`config.mk`:
```
export PLATFORM = ihp-sg13g2
export DESIGN_NAME = ahb5_req_manager
export DESIGN_NICKNAME = d
export VERILOG_FILES = /design/src/rtl/ahb5_req_manager.sv
export SDC_FILE = /design/constraint.sdc
export NUM_CORES = 1
export LEC_CHECK = 0
export BUFFER_PORTS_ARGS = -buffer_cell sg13g2_buf_1
export CAP_MARGIN = 20
export CELL_PAD_IN_SITES_DETAIL_PLACEMENT = 1
export CELL_PAD_IN_SITES_GLOBAL_PLACEMENT = 1
export CORE_MARGIN = 24
export CORE_UTILIZATION = 42
export CTS_BUF_LIST = sg13g2_buf_8
export DETAILED_ROUTE_END_ITERATION = 16
export PLACE_DENSITY_LB_ADDON = 0.1
export SETUP_SLACK_MARGIN = 0.15
export SLEW_MARGIN = 20
export SYNTH_ARGS = -nofsm -noshare
export SYNTH_HDL_FRONTEND = slang
export SYNTH_SLANG_ARGS = --single-unit
```
`constraint.sdc`:
```
create_clock -name hclk -period 1 [get_ports hclk]
set_input_delay 0.15 -clock hclk [delete_from_list [all_inputs] [get_ports hclk]]
set_output_delay 0.15 -clock hclk [all_outputs]
set_load 0.02 [all_outputs]
```
`src/rtl/ahb5_req_manager.sv`:
```
// Valid/ready request channel to pipelined AHB5 manager SINGLE transfers, one response per request.
// Optional exclusive-access support is enabled by defining AHB5_REQ_MANAGER_EXCL_EN.
module ahb5_req_manager #(
  parameter int unsigned ADDR_WIDTH    = 32,
  parameter int unsigned DATA_WIDTH    = 32,
  parameter int unsigned HMASTER_WIDTH = 8,
  parameter logic [HMASTER_WIDTH-1:0] HMASTER_ID = '0,
  parameter logic [3:0] HPROT  = 4'h3,
  parameter logic       NONSEC = 1'b1
) (
  input  logic                       hclk,
  input  logic                       hreset,
  input  logic                       req_valid,
  output logic                       req_ready,
  input  logic                       req_write,
  input  logic [ADDR_WIDTH-1:0]      req_addr,
  input  logic [2:0]                 req_size,
  input  logic [DATA_WIDTH-1:0]      req_wdata,
  input  logic [DATA_WIDTH/8-1:0]    req_wstrb,
  input  logic                       req_excl,
  output logic                       rsp_valid,
  output logic [DATA_WIDTH-1:0]      rsp_rdata,
  output logic                       rsp_err,
  output logic                       rsp_exokay,
  output logic [ADDR_WIDTH-1:0]      haddr,
  output logic [1:0]                 htrans,
  output logic                       hwrite,
  output logic [2:0]                 hsize,
  output logic [2:0]                 hburst,
  output logic                       hmastlock,
  output logic [3:0]                 hprot,
  output logic                       hnonsec,
  output logic                       hexcl,
  output logic [HMASTER_WIDTH-1:0]   hmaster,
  output logic [DATA_WIDTH-1:0]      hwdata,
  output logic [DATA_WIDTH/8-1:0]    hwstrb,
  input  logic [DATA_WIDTH-1:0]      hrdata,
  input  logic                       hready,
  input  logic                       hresp,
  input  logic                       hexokay
);

  localparam int unsigned STRB_WIDTH = DATA_WIDTH / 8;
  localparam logic [1:0] HTRANS_IDLE   = 2'b00;
  localparam logic [1:0] HTRANS_NONSEQ = 2'b10;
  localparam logic [2:0] HBURST_SINGLE = 3'b000;

  // Address-phase register
  logic                  ap_v_q, ap_v_d;
  logic [ADDR_WIDTH-1:0] ap_addr_q, ap_addr_d;
  logic                  ap_write_q, ap_write_d;
  logic [2:0]            ap_size_q, ap_size_d;
  logic [DATA_WIDTH-1:0] ap_wdata_q, ap_wdata_d;
  logic [STRB_WIDTH-1:0] ap_wstrb_q, ap_wstrb_d;

  // Data-phase register
  logic                  dp_v_q, dp_v_d;
  logic                  dp_write_q, dp_write_d;
  logic [DATA_WIDTH-1:0] dp_wdata_q, dp_wdata_d;
  logic [STRB_WIDTH-1:0] dp_wstrb_q, dp_wstrb_d;

  // Response register
  logic                  rsp_valid_q, rsp_valid_d;
  logic [DATA_WIDTH-1:0] rsp_rdata_q, rsp_rdata_d;
  logic                  rsp_err_q, rsp_err_d;
  logic                  rsp_exokay_q, rsp_exokay_d;

  logic accept;
  logic complete;

  assign req_ready = !hreset && (!ap_v_q || hready);
  assign accept    = req_valid && req_ready;
  assign complete  = dp_v_q && hready;

`ifdef AHB5_REQ_MANAGER_EXCL_EN
  logic ap_excl_q, ap_excl_d;
  logic dp_excl_q, dp_excl_d;

  always_comb begin
    ap_excl_d    = ap_excl_q;
    dp_excl_d    = dp_excl_q;
    rsp_exokay_d = 1'b0;
    if (accept) ap_excl_d = req_excl;
    if (ap_v_q && hready) dp_excl_d = ap_excl_q;
    if (complete) rsp_exokay_d = dp_excl_q && hexokay && !hresp;
  end

  always_ff @(posedge hclk) begin
    if (hreset) begin
      ap_excl_q <= 1'b0;
      dp_excl_q <= 1'b0;
    end else begin
      ap_excl_q <= ap_excl_d;
      dp_excl_q <= dp_excl_d;
    end
  end

  assign hexcl = ap_v_q && ap_excl_q;
`else
  logic unused_excl;
  assign unused_excl  = req_excl ^ hexokay;
  assign rsp_exokay_d = 1'b0;
  assign hexcl        = 1'b0;
`endif

  // Pipeline advance: accept into AP, AP into DP, DP completion into response
  always_comb begin
    ap_v_d      = ap_v_q;
    ap_addr_d   = ap_addr_q;
    ap_write_d  = ap_write_q;
    ap_size_d   = ap_size_q;
    ap_wdata_d  = ap_wdata_q;
    ap_wstrb_d  = ap_wstrb_q;
    dp_v_d      = dp_v_q;
    dp_write_d  = dp_write_q;
    dp_wdata_d  = dp_wdata_q;
    dp_wstrb_d  = dp_wstrb_q;
    rsp_valid_d = complete;
    rsp_err_d   = complete && hresp;
    rsp_rdata_d = '0;

    if (accept) begin
      ap_v_d     = 1'b1;
      ap_addr_d  = req_addr;
      ap_write_d = req_write;
      ap_size_d  = req_size;
      ap_wdata_d = req_wdata;
      ap_wstrb_d = req_wstrb;
    end else if (hready) begin
      ap_v_d = 1'b0;
    end

    if (ap_v_q && hready) begin
      dp_v_d     = 1'b1;
      dp_write_d = ap_write_q;
      dp_wdata_d = ap_wdata_q;
      dp_wstrb_d = ap_wstrb_q;
    end else if (dp_v_q && hready) begin
      dp_v_d = 1'b0;
    end

    if (complete && !dp_write_q) rsp_rdata_d = hrdata;
  end

  always_ff @(posedge hclk) begin
    if (hreset) begin
      ap_v_q       <= 1'b0;
      ap_addr_q    <= '0;
      ap_write_q   <= 1'b0;
      ap_size_q    <= '0;
      ap_wdata_q   <= '0;
      ap_wstrb_q   <= '0;
      dp_v_q       <= 1'b0;
      dp_write_q   <= 1'b0;
      dp_wdata_q   <= '0;
      dp_wstrb_q   <= '0;
      rsp_valid_q  <= 1'b0;
      rsp_rdata_q  <= '0;
      rsp_err_q    <= 1'b0;
      rsp_exokay_q <= 1'b0;
    end else begin
      ap_v_q       <= ap_v_d;
      ap_addr_q    <= ap_addr_d;
      ap_write_q   <= ap_write_d;
      ap_size_q    <= ap_size_d;
      ap_wdata_q   <= ap_wdata_d;
      ap_wstrb_q   <= ap_wstrb_d;
      dp_v_q       <= dp_v_d;
      dp_write_q   <= dp_write_d;
      dp_wdata_q   <= dp_wdata_d;
      dp_wstrb_q   <= dp_wstrb_d;
      rsp_valid_q  <= rsp_valid_d;
      rsp_rdata_q  <= rsp_rdata_d;
      rsp_err_q    <= rsp_err_d;
      rsp_exokay_q <= rsp_exokay_d;
    end
  end

  // Address-phase outputs are zeroed while IDLE; they only change on hready
  assign htrans    = ap_v_q ? HTRANS_NONSEQ : HTRANS_IDLE;
  assign haddr     = ap_v_q ? ap_addr_q : '0;
  assign hwrite    = ap_v_q && ap_write_q;
  assign hsize     = ap_v_q ? ap_size_q : 3'b000;
  assign hwdata    = (dp_v_q && dp_write_q) ? dp_wdata_q : '0;
  assign hwstrb    = (dp_v_q && dp_write_q) ? dp_wstrb_q : '0;
  assign hburst    = HBURST_SINGLE;
  assign hmastlock = 1'b0;
  assign hprot     = HPROT;
  assign hnonsec   = NONSEC;
  assign hmaster   = HMASTER_ID;

  assign rsp_valid  = rsp_valid_q;
  assign rsp_rdata  = rsp_rdata_q;
  assign rsp_err    = rsp_err_q;
  assign rsp_exokay = rsp_exokay_q;

endmodule

```
==> results of run 1 <==
## cells in the final DEF (no fill, tap or decap)
cell / netlist / layout
inv_1: 1 / 16
nor3_2: 0 / 1
buf_2: 13 / 30
buf_8: 12 / 136
and2_2: 0 / 11
dfrbpq_1: 145 / 144
nor2_1: 1 / 1
tiehi: 1 / 148
nor2b_1: 145 / 144
nor2b_2: 0 / 1
mux2_1: 72 / 72
nor4_2: 1 / 1
and2_1: 108 / 97
buf_4: 1 / 5
a21oi_1: 39 / 10
inv_4: 2 / 2
a21oi_2: 0 / 29
nand2_2: 0 / 32
nand2b_1: 1 / 1
buf_16: 0 / 32
buf_1: 43 / 175
tielo: 1 / 17
dlygate4sd3_1: 0 / 33
nand2_1: 75 / 43
dfrbpq_2: 0 / 1
## power breakdown
group          switching, mW  internal [mW]  total [mW]
registers             0.0758           8.13        8.21
logic                  0.547          0.860        1.41
clock network           1.90           3.63        5.53
## tightest hold or removal path, cell delays in order
cell and delay, ns:
buf_1 0.07, inv_1 0.05, a21oi_2 0.06
## per-stage QoR
step                      cell area [um2]  TNS (ns)  setup WS [ns]  cells  hold WS, ns
after global routing                20100    -14.32         -0.251   1182       0.0488
final                               20100     -6.06         -0.162   1182       0.0637
after CTS                           19300     -7.08         -0.157   1175      0.00311
after global placement              15600   -0.0226       -0.00555   1061        0.274
after floorplan                     13600         0          0.150    825        0.237
after detailed placement            15600     -1.33         -0.151   1062        0.278
## cells by family after synthesis
family                 after synthesis
AND/OR/NAND/NOR                    332
flip-flops                         145
multiplexers                        72
buffers and inverters               72
AO/OA/AOI/OAI                       39
other                                2
## flip-flops by register name (all words and copies together) (netlist names), 3 cells and up
signal / cells
ap_wdata_q: 32
ap_addr_q: 32
dp_wstrb_q: 4
ap_wstrb_q: 4
rsp_rdata: 32
dp_wdata_q: 32
ap_size_q: 3
## final cells by class
class | instances | area, um2 | area share (%)
flip-flops and latches | 145 | 7110 | 35.4
multi-input cells | 443 | 4850 | 24.2
inverters | 3 | 27.2 | 0.136
tie cells | 165 | 1200 | 5.96
clock buffers | 49 | 1160 | 5.76
clock inverters | 15 | 81.6 | 0.407
repair buffers | 362 | 5660 | 28.2
## timing repair
item,4_1_cts,5_1_grt
endpoints found under the hold margin,30,3
setup buffers,19,4
resized for setup,212,98
endpoints found under the setup margin,201,215
hold buffers,30,3
gates cloned,0,0
pin swaps,14,6
## worst max path at each step
stage | from | endpoint | slack (ns) | cells after the start
2_1_floorplan | hreset | rsp_rdata[10]$_SDFF_PP0_ | 0.15 | 4
3_3_place_gp | hready | dp_wdata_q[18]$_SDFFE_PP0P_ | -0.006 | 6
3_5_place_dp | hready | rsp_rdata[26]$_SDFF_PP0_ | -0.15 | 8
4_1_cts | dp_write_q$_SDFFE_PP0P_ | hwdata[22] | -0.16 | 5
5_1_grt | dp_v_q$_SDFFE_PP0P_ | hwdata[13] | -0.25 | 5
6_report | dp_v_q$_SDFFE_PP0P_ | hwdata[13] | -0.16 | 5
## layer usage
layer	vias to the layer above	global-route usage, %
Metal1	3060	-
Metal2	2502	22.5
Metal3	55	12.7
Metal4	0	0
Metal5	-	0
==> run summary, run 1 <==
Depth of the worst register-to-register path: 8
CP required: 0.85 ns
Pins Over Slew Limit: 0
Core Util, Final: 70.2%
Max-Cap Viols: 0
Crit path DAT: 1.01 ns
WL Metal4: 533 um
Worst Path Max Fanout: 8
Tcrit/Tclk final: 116%
Failing checks: max-fanout violations, negative setup slack
Layout area overhead: 61.7%
Metal2 wire length: 19100 um
Reg-to-reg startpoint: ap_v_q$_SDFFE_PP0P_
Minimum clock period: 1.16 ns
CP Launch Type: flop
R2r endpoint: dp_wdata_q[9]$_SDFFE_PP0P_
Largest cells by area after synthesis: dfrbpq_1 57%, nor2b_1 11%, mux2_1 11%
Min-delay src: req_valid
Crit path cell chain: and2_2, buf_8, buf_16, and2_1, buf_8
Detail Route Antenna Nets: 0
Final worst slack: -0.162 ns
WHS Path Cells: 3
Die X: 220 um
Mean Syn Cell Area: 18.8 um2
Area share of and/or/nand/nor cells after synthesis: 23.2%
Share of cells above drive strength 1: 23.8%
Post-synth cell types: 18
Max IR drop VDD: 0.0118 V
Post-synthesis mux area share: 10.5%
CP most frequent cell: buf_8
Number of max-fanout violations in the final report: 1
Post-Syn Instances: 662
Core Rows: 44
Die Y: 220 um
N_diodes: 0
Slowest-stage cell, CP: dfrbpq_1
FILL cells: 1700
I/O pins: 239
Clk slew on worst S/H paths: 0.03 ns
I/O Buffers: 216
Starting density of the core: 43.5%
Fmax: 0.861 GHz
DR vias/cell: 4.75
Post-layout net count: 1280
Wire per inst: 27.6 um
Total design power: 15.1 mW
Pin count of the biggest net entering global routing: 17
Complex-gate fraction of the synthesized area: 2.85%
Slew margin rel.: 94.1%
Top post-synthesis cells by count: 145 x dfrbpq_1, 145 x nor2b_1, 108 x and2_1, 75 x nand2_1, 72 x mux2_1
Full die area: 48400 um2
# setup viols final: 92
Overall routing resource usage: 8.53%
Clk root buf: buf_8
Clock buffer depth: 3
Iter 0 DRT Violations: 193
Hold Path Sink: ap_v_q$_SDFFE_PP0P_
RSZ-0062 raised after global routing: true
Critical path's top delay family: buffers and inverters
Initial antenna violation count: 0
Final hold viol count: 0
TritonCTS Sinks: 145
Least-Margin Pin Slew: 0.147 ns
Routed wire length: 32600 um
Synth Cell Area: 12400 um2
XOR/XNOR share of the synthesized area: 0%
Status: finished with violations
Buf/Inv on CP: 3
Largest family of logic cells by synthesized area: simple AND/OR/NAND/NOR gates
# Taps: 0
Gr ovfl total: 0
H-tree levels: 5
Clock buffer count from CTS: 49
Max incr delay on CP: 0.18 ns
Vias in the first global route: 6171
Core area: 28600 um2
Global placement routability congestion: 0.584
Worst-Skew Late Latency: 0.31 ns
Via Count: 5617
Crit Path Category: flop to output port
Routed wl Metal3: 12900 um
Area leader, netlist: dfrbpq_1
Max Used Layer: Metal4
Initial DRT Pass Iterations: 4
Final Skew: 0.0110 ns
HPWL after DPL: 22900 um
R2r setup slk: -0.03 ns
Sequential share of the synthesized area: 57.2%
Main synth FF type: dfrbpq_1
Yosys reg bits: 145
Post-synth top area share: 57.2%
DRC Markers: 0
CTS tree: built
Crit path capture type: output port
Leakage power: 611 nW
First-pass GRT wire length: 45900 um
Power Density: 754 nW/um2
Syn. warnings: 1
Hold Path Class: primary input to flop
Power figures use the tool's default switching activity.
==> run 2: changes to the inputs <==
==> constraint.sdc (replaced) <==
create_clock -name hclk -period 1 [get_ports hclk]
set_input_delay 0.1 -clock hclk [delete_from_list [all_inputs] [get_ports hclk]]
set_output_delay 0.1 -clock hclk [all_outputs]
set_load 0.02 [all_outputs]
==> run summary, run 2 (synthesis results as in run 1) <==
Tcrit/Tclk final: 112%
Crit path cell chain: and2_2, buf_8, buf_8, and2_2, buf_8
H-tree levels: 5
Full die area: 48400 um2
Pin count of the biggest net entering global routing: 17
Global placement routability congestion: 0.601
Fmax: 0.896 GHz
Post-layout net count: 1287
N_diodes: 0
Vias in the first global route: 6507
Crit path capture type: output port
Detail Route Antenna Nets: 0
RSZ-0062 raised after global routing: true
Dpl ws: 0.00840 ns
HPWL after DPL: 22900 um
Routed wire length: 39300 um
Max incr delay on CP: 0.18 ns
I/O pins: 239
Initial antenna violation count: 0
TritonCTS Sinks: 145
Power Density: 762 nW/um2
# Taps: 0
CTS tree: built
CP Launch Type: flop
Die X: 220 um
Core area: 28600 um2
Most frequent cells in the layout: 187 x buf_1, 148 x tiehi, 144 x nor2b_1
Least-Margin Pin Slew: 0.222 ns
Wire per inst: 33.1 um
Hold Path Class: primary input to flop
Setup TNS: -2.46 ns
I/O Buffers: 216
Clk slew on worst S/H paths: 0.03 ns
Finished Layout Cells: 1189
Max IR drop VDD: 0.00890 V
Crit Path Category: flop to output port
Total design power: 15.4 mW
DR vias/cell: 5.16
Gr ovfl total: 0
Metal2 wire length: 22700 um
Slew margin rel.: 91.1%
Core Util, Final: 70.8%
Number of max-fanout violations in the final report: 1
Worst Path Max Fanout: 6
Failing checks: max-fanout violations, negative setup slack
Cell total after placement: 1064
Iter 0 DRT Violations: 298
Die Y: 220 um
FILL cells: 1672
Routed wl Metal3: 15800 um
Clock buffer count from CTS: 49
Leakage power: 607 nW
Crit path DAT: 1.02 ns
Core Rows: 44
Slowest-stage cell, CP: dfrbpq_2
CP most frequent cell: buf_8
Buf/Inv on CP: 3
Final hold viol count: 0
Critical path's top delay family: buffers and inverters
CP required: 0.90 ns
Max-Cap Viols: 0
DRC Markers: 0
Share of cells above drive strength 1: 25.1%
First-pass GRT wire length: 50500 um
Worst-Skew Late Latency: 0.32 ns
Starting density of the core: 43.5%
Pins Over Slew Limit: 0
Clk root buf: buf_8
Final worst slack: -0.116 ns
Clock buffer depth: 3
Final Skew: 0.0134 ns
Commonest non-fill, non-tap cell in the layout: buf_1
# setup viols final: 64
Minimum clock period: 1.12 ns
Status: finished with violations
WL Metal4: 808 um
Via Count: 6135
Overall routing resource usage: 9.41%
Initial DRT Pass Iterations: 4
Layout area overhead: 63.0%
## run 2: cell count changes in the layout (fill, tap and decap cells not counted), sizes merged
cell         delta
dlygate4sd3     +1
buf             +6
## run 2: worst paths after layout
check                                    from                     endpoint  slack (ns)  depth (start not counted)
setup / recovery      dp_write_q$_SDFFE_PP0P_                   hwdata[12]       -0.12                          5
hold / removal                  req_wdata[16]  ap_wdata_q[16]$_SDFFE_PP0P_        0.05                          3
setup reg to reg          ap_v_q$_SDFFE_PP0P_  dp_wdata_q[16]$_SDFFE_PP0P_       -0.03                          7
hold reg to reg   ap_wdata_q[30]$_SDFFE_PP0P_  dp_wdata_q[30]$_SDFFE_PP0P_        0.28                          2
## run 2: layout make-up
cell class                 count  area, um2  area share, %
timing repair buffer         369       5740           28.4
clock buffer                  49       1160           5.71
clock inverter                15       81.6          0.403
tie                          165       1200           5.92
sequential                   145       7110           35.1
inverter                       3       27.2          0.134
multi-input combinational    443       4930           24.3
## run 2: routing by layer
metal   global-route usage, %  part of all wire [%]  vias to the layer above
Metal3                   14.1                    40                      113
Metal2                   24.5                    58                     2941
Metal1                      -                     -                     3081
Metal5                      0                     0                        -
Metal4                  0.137                   2.1                        0
## run 2: per-stage QoR
stage	hold slack (ns)	area (um2)
floorplan	0.187	13600
global placement	0.246	15400
detailed placement	0.247	15400
CTS	0.0288	19600
global route	0.0206	20200
finish	0.0452	20200
## run 2: worst register-to-register path, stage delays in order (launching register included)
cell and delay, ns:
dfrbpq_2 0.23, buf_1 0.09, buf_2 0.08, and2_2 0.15, buf_16 0.12, buf_16 0.08
nand2_2 0.06, a21oi_2 0.09
## run 2: timing repair
item | 4_1_cts | 5_1_grt
gates resized for setup | 287 | 69
cloned | 0 | 0
setup buffers | 15 | 12
pin swaps | 50 | 31
endpoints found under the hold margin | 34 | 0
endpoints found under the setup margin | 158 | 215
hold buffers | 34 | 0
## run 2: where the power goes
| part | internal [mW] | switching [mW] |
|---|---|---|
| combinational | 0.894 | 0.602 |
| sequential | 8.13 | 0.0894 |
| clock | 3.63 | 2.08 |
| total | 12.7 | 2.77 |
==> run 3: changes to the inputs <==
==> constraint.sdc (replaced) <==
create_clock -name hclk -period 1 [get_ports hclk]
set_input_delay 0.2 -clock hclk [delete_from_list [all_inputs] [get_ports hclk]]
set_output_delay 0.2 -clock hclk [all_outputs]
set_load 0.02 [all_outputs]
==> run summary, run 3 (synthesis results as in run 1) <==
Gr ovfl total: 0
Routed wire length: 31300 um
Sw Ratio: 16.9%
Final worst slack: -0.178 ns
Starting density of the core: 43.5%
Via Count: 5319
DR vias/cell: 4.63
Slew margin rel.: 92.7%
Cell-internal power: 12.6 mW
Hold buffers post-CTS: 0
Tcrit/Tclk final: 118%
R2r setup slk: -0.07 ns
Design Area, Final: 19500 um2
CP required: 0.80 ns
Least-Margin Pin Slew: 0.182 ns
Crit path capture type: output port
Status: finished with violations
Power Density: 774 nW/um2
Vias in the first global route: 6058
Clock share of power: 36.9%
Detail Route Antenna Nets: 0
CP startpoint: dp_v_q$_SDFFE_PP0P_
NetSw: 2.56 mW
Crit Path Category: flop to output port
Wire per inst: 27.2 um
HPWL after DPL: 23000 um
R2r endpoint: dp_wdata_q[10]$_SDFFE_PP0P_
Post-layout net count: 1248
Clock buffer count from CTS: 49
First-pass GRT wire length: 44900 um
Most frequent cells in the layout: 172 x buf_1, 148 x tiehi, 144 x nor2b_1
Fmax: 0.849 GHz
H-tree levels: 5
Die X: 220 um
Initial DRT Pass Iterations: 4
CP Launch Type: flop
Iter 0 DRT Violations: 183
Final Skew: 0.00595 ns
Core Rows: 44
Commonest non-fill, non-tap cell in the layout: buf_1
Layout area overhead: 57.2%
Max-Cap Viols: 0
Crit path DAT: 0.98 ns
RSZ-0062 raised after global routing: true
Failing checks: max-fanout violations, negative setup slack
Core Util, Final: 68.3%
Global placement routability congestion: 0.595
WHS: 0.0448 ns
DRC Markers: 0
Depth of the worst register-to-register path: 9
Pin count of the biggest net entering global routing: 17
N_diodes: 0
Pins Over Slew Limit: 0
Share of cells above drive strength 1: 27.3%
I/O Buffers: 216
Clk root buf: buf_8
Die Y: 220 um
Clock buffer depth: 3
Worst-Skew Late Latency: 0.30 ns
Number of max-fanout violations in the final report: 1
Dpl ws: -0.0471 ns
Final hold viol count: 0
Minimum clock period: 1.18 ns
Combinational fraction of design power: 8.9%
TritonCTS Sinks: 145
Reg-to-reg startpoint: ap_v_q$_SDFFE_PP0P_
Post-DP Area: 15700 um2
WL Metal4: 236 um
Core area: 28600 um2
Hold Path Class: primary input to flop
# Taps: 0
I/O pins: 239
Overall routing resource usage: 8.35%
Worst Path Max Fanout: 8
Leakage power: 640 nW
Seq pwr share: 54.3%
Worst Setup EP: hwdata[19]
CTS tree: built
Full die area: 48400 um2
Initial antenna violation count: 0
Total design power: 15.1 mW
Metal2 wire length: 17900 um
Clk slew on worst S/H paths: 0.03 ns
# setup viols final: 111
Max IR drop VDD: 0.0213 V
Routed wl Metal3: 13100 um
## run 3: how the worst min path moves through the flow
| stage | start | to | slack [ns] | depth (start not counted) |
|---|---|---|---|---|
| finish | hrdata[29] | rsp_rdata[29]$_SDFF_PP0_ | 0.04 | 2 |
| global route | hrdata[10] | rsp_rdata[10]$_SDFF_PP0_ | 0.02 | 2 |
| CTS | hrdata[5] | rsp_rdata[5]$_SDFF_PP0_ | 0.02 | 2 |
| detailed placement | ap_wdata_q[27]$_SDFFE_PP0P_ | dp_wdata_q[27]$_SDFFE_PP0P_ | 0.28 | 2 |
| global placement | ap_wdata_q[15]$_SDFFE_PP0P_ | dp_wdata_q[15]$_SDFFE_PP0P_ | 0.27 | 2 |
| floorplan | ap_wdata_q[0]$_SDFFE_PP0P_ | dp_wdata_q[0]$_SDFFE_PP0P_ | 0.27 | 2 |
## run 3: through the flow
step / TNS [ns] / cells
global route: -19.29 / 1150
global placement: -0.462 / 1064
detailed placement: -1.01 / 1064
floorplan: 0 / 825
CTS: -11.04 / 1139
finish: -10.62 / 1150
## run 3: cell type report
cell class / instances / area, um2
clock inverters: 15 / 81.6
clock buffers: 49 / 1160
repair buffers: 330 / 5020
tie cells: 165 / 1200
fillers: 1721 / 9050
inverters: 3 / 34.5
multi-input cells: 443 / 4930
flip-flops and latches: 145 / 7110
## run 3: power by group through the flow
stage / clock [mW] / sequential, mW / combinational, mW
2_1_floorplan: 0 / 8.24 / 0.667
3_3_place_gp: 0 / 8.25 / 0.949
3_5_place_dp: 0 / 8.26 / 0.965
4_1_cts: 5.63 / 8.20 / 1.23
5_1_grt: 5.92 / 8.22 / 1.44
6_report: 5.57 / 8.21 / 1.34
## run 3: timing repair
item | CTS | global route
pin swaps | 18 | 40
gates resized for setup | 224 | 97
hold endpoints to repair | 0 | 0
setup endpoints to repair | 209 | 221
setup buffers | 11 | 11
## run 3: per-layer routing
| layer | share of wire [%] | vias up | global-route usage (%) |
|---|---|---|---|
| Metal5 | 0 | - | 0 |
| Metal3 | 42 | 37 | 13.1 |
| Metal2 | 57 | 2280 | 21.2 |
| Metal1 | - | 3002 | - |
| Metal4 | 0.75 | 0 | 0 |
## run 3: critical path: stages, from the launching register on
cell and delay (ns):
dfrbpq_2 0.18, and2_2 0.12, buf_8 0.10, buf_8 0.08, and2_1 0.10, buf_8 0.08
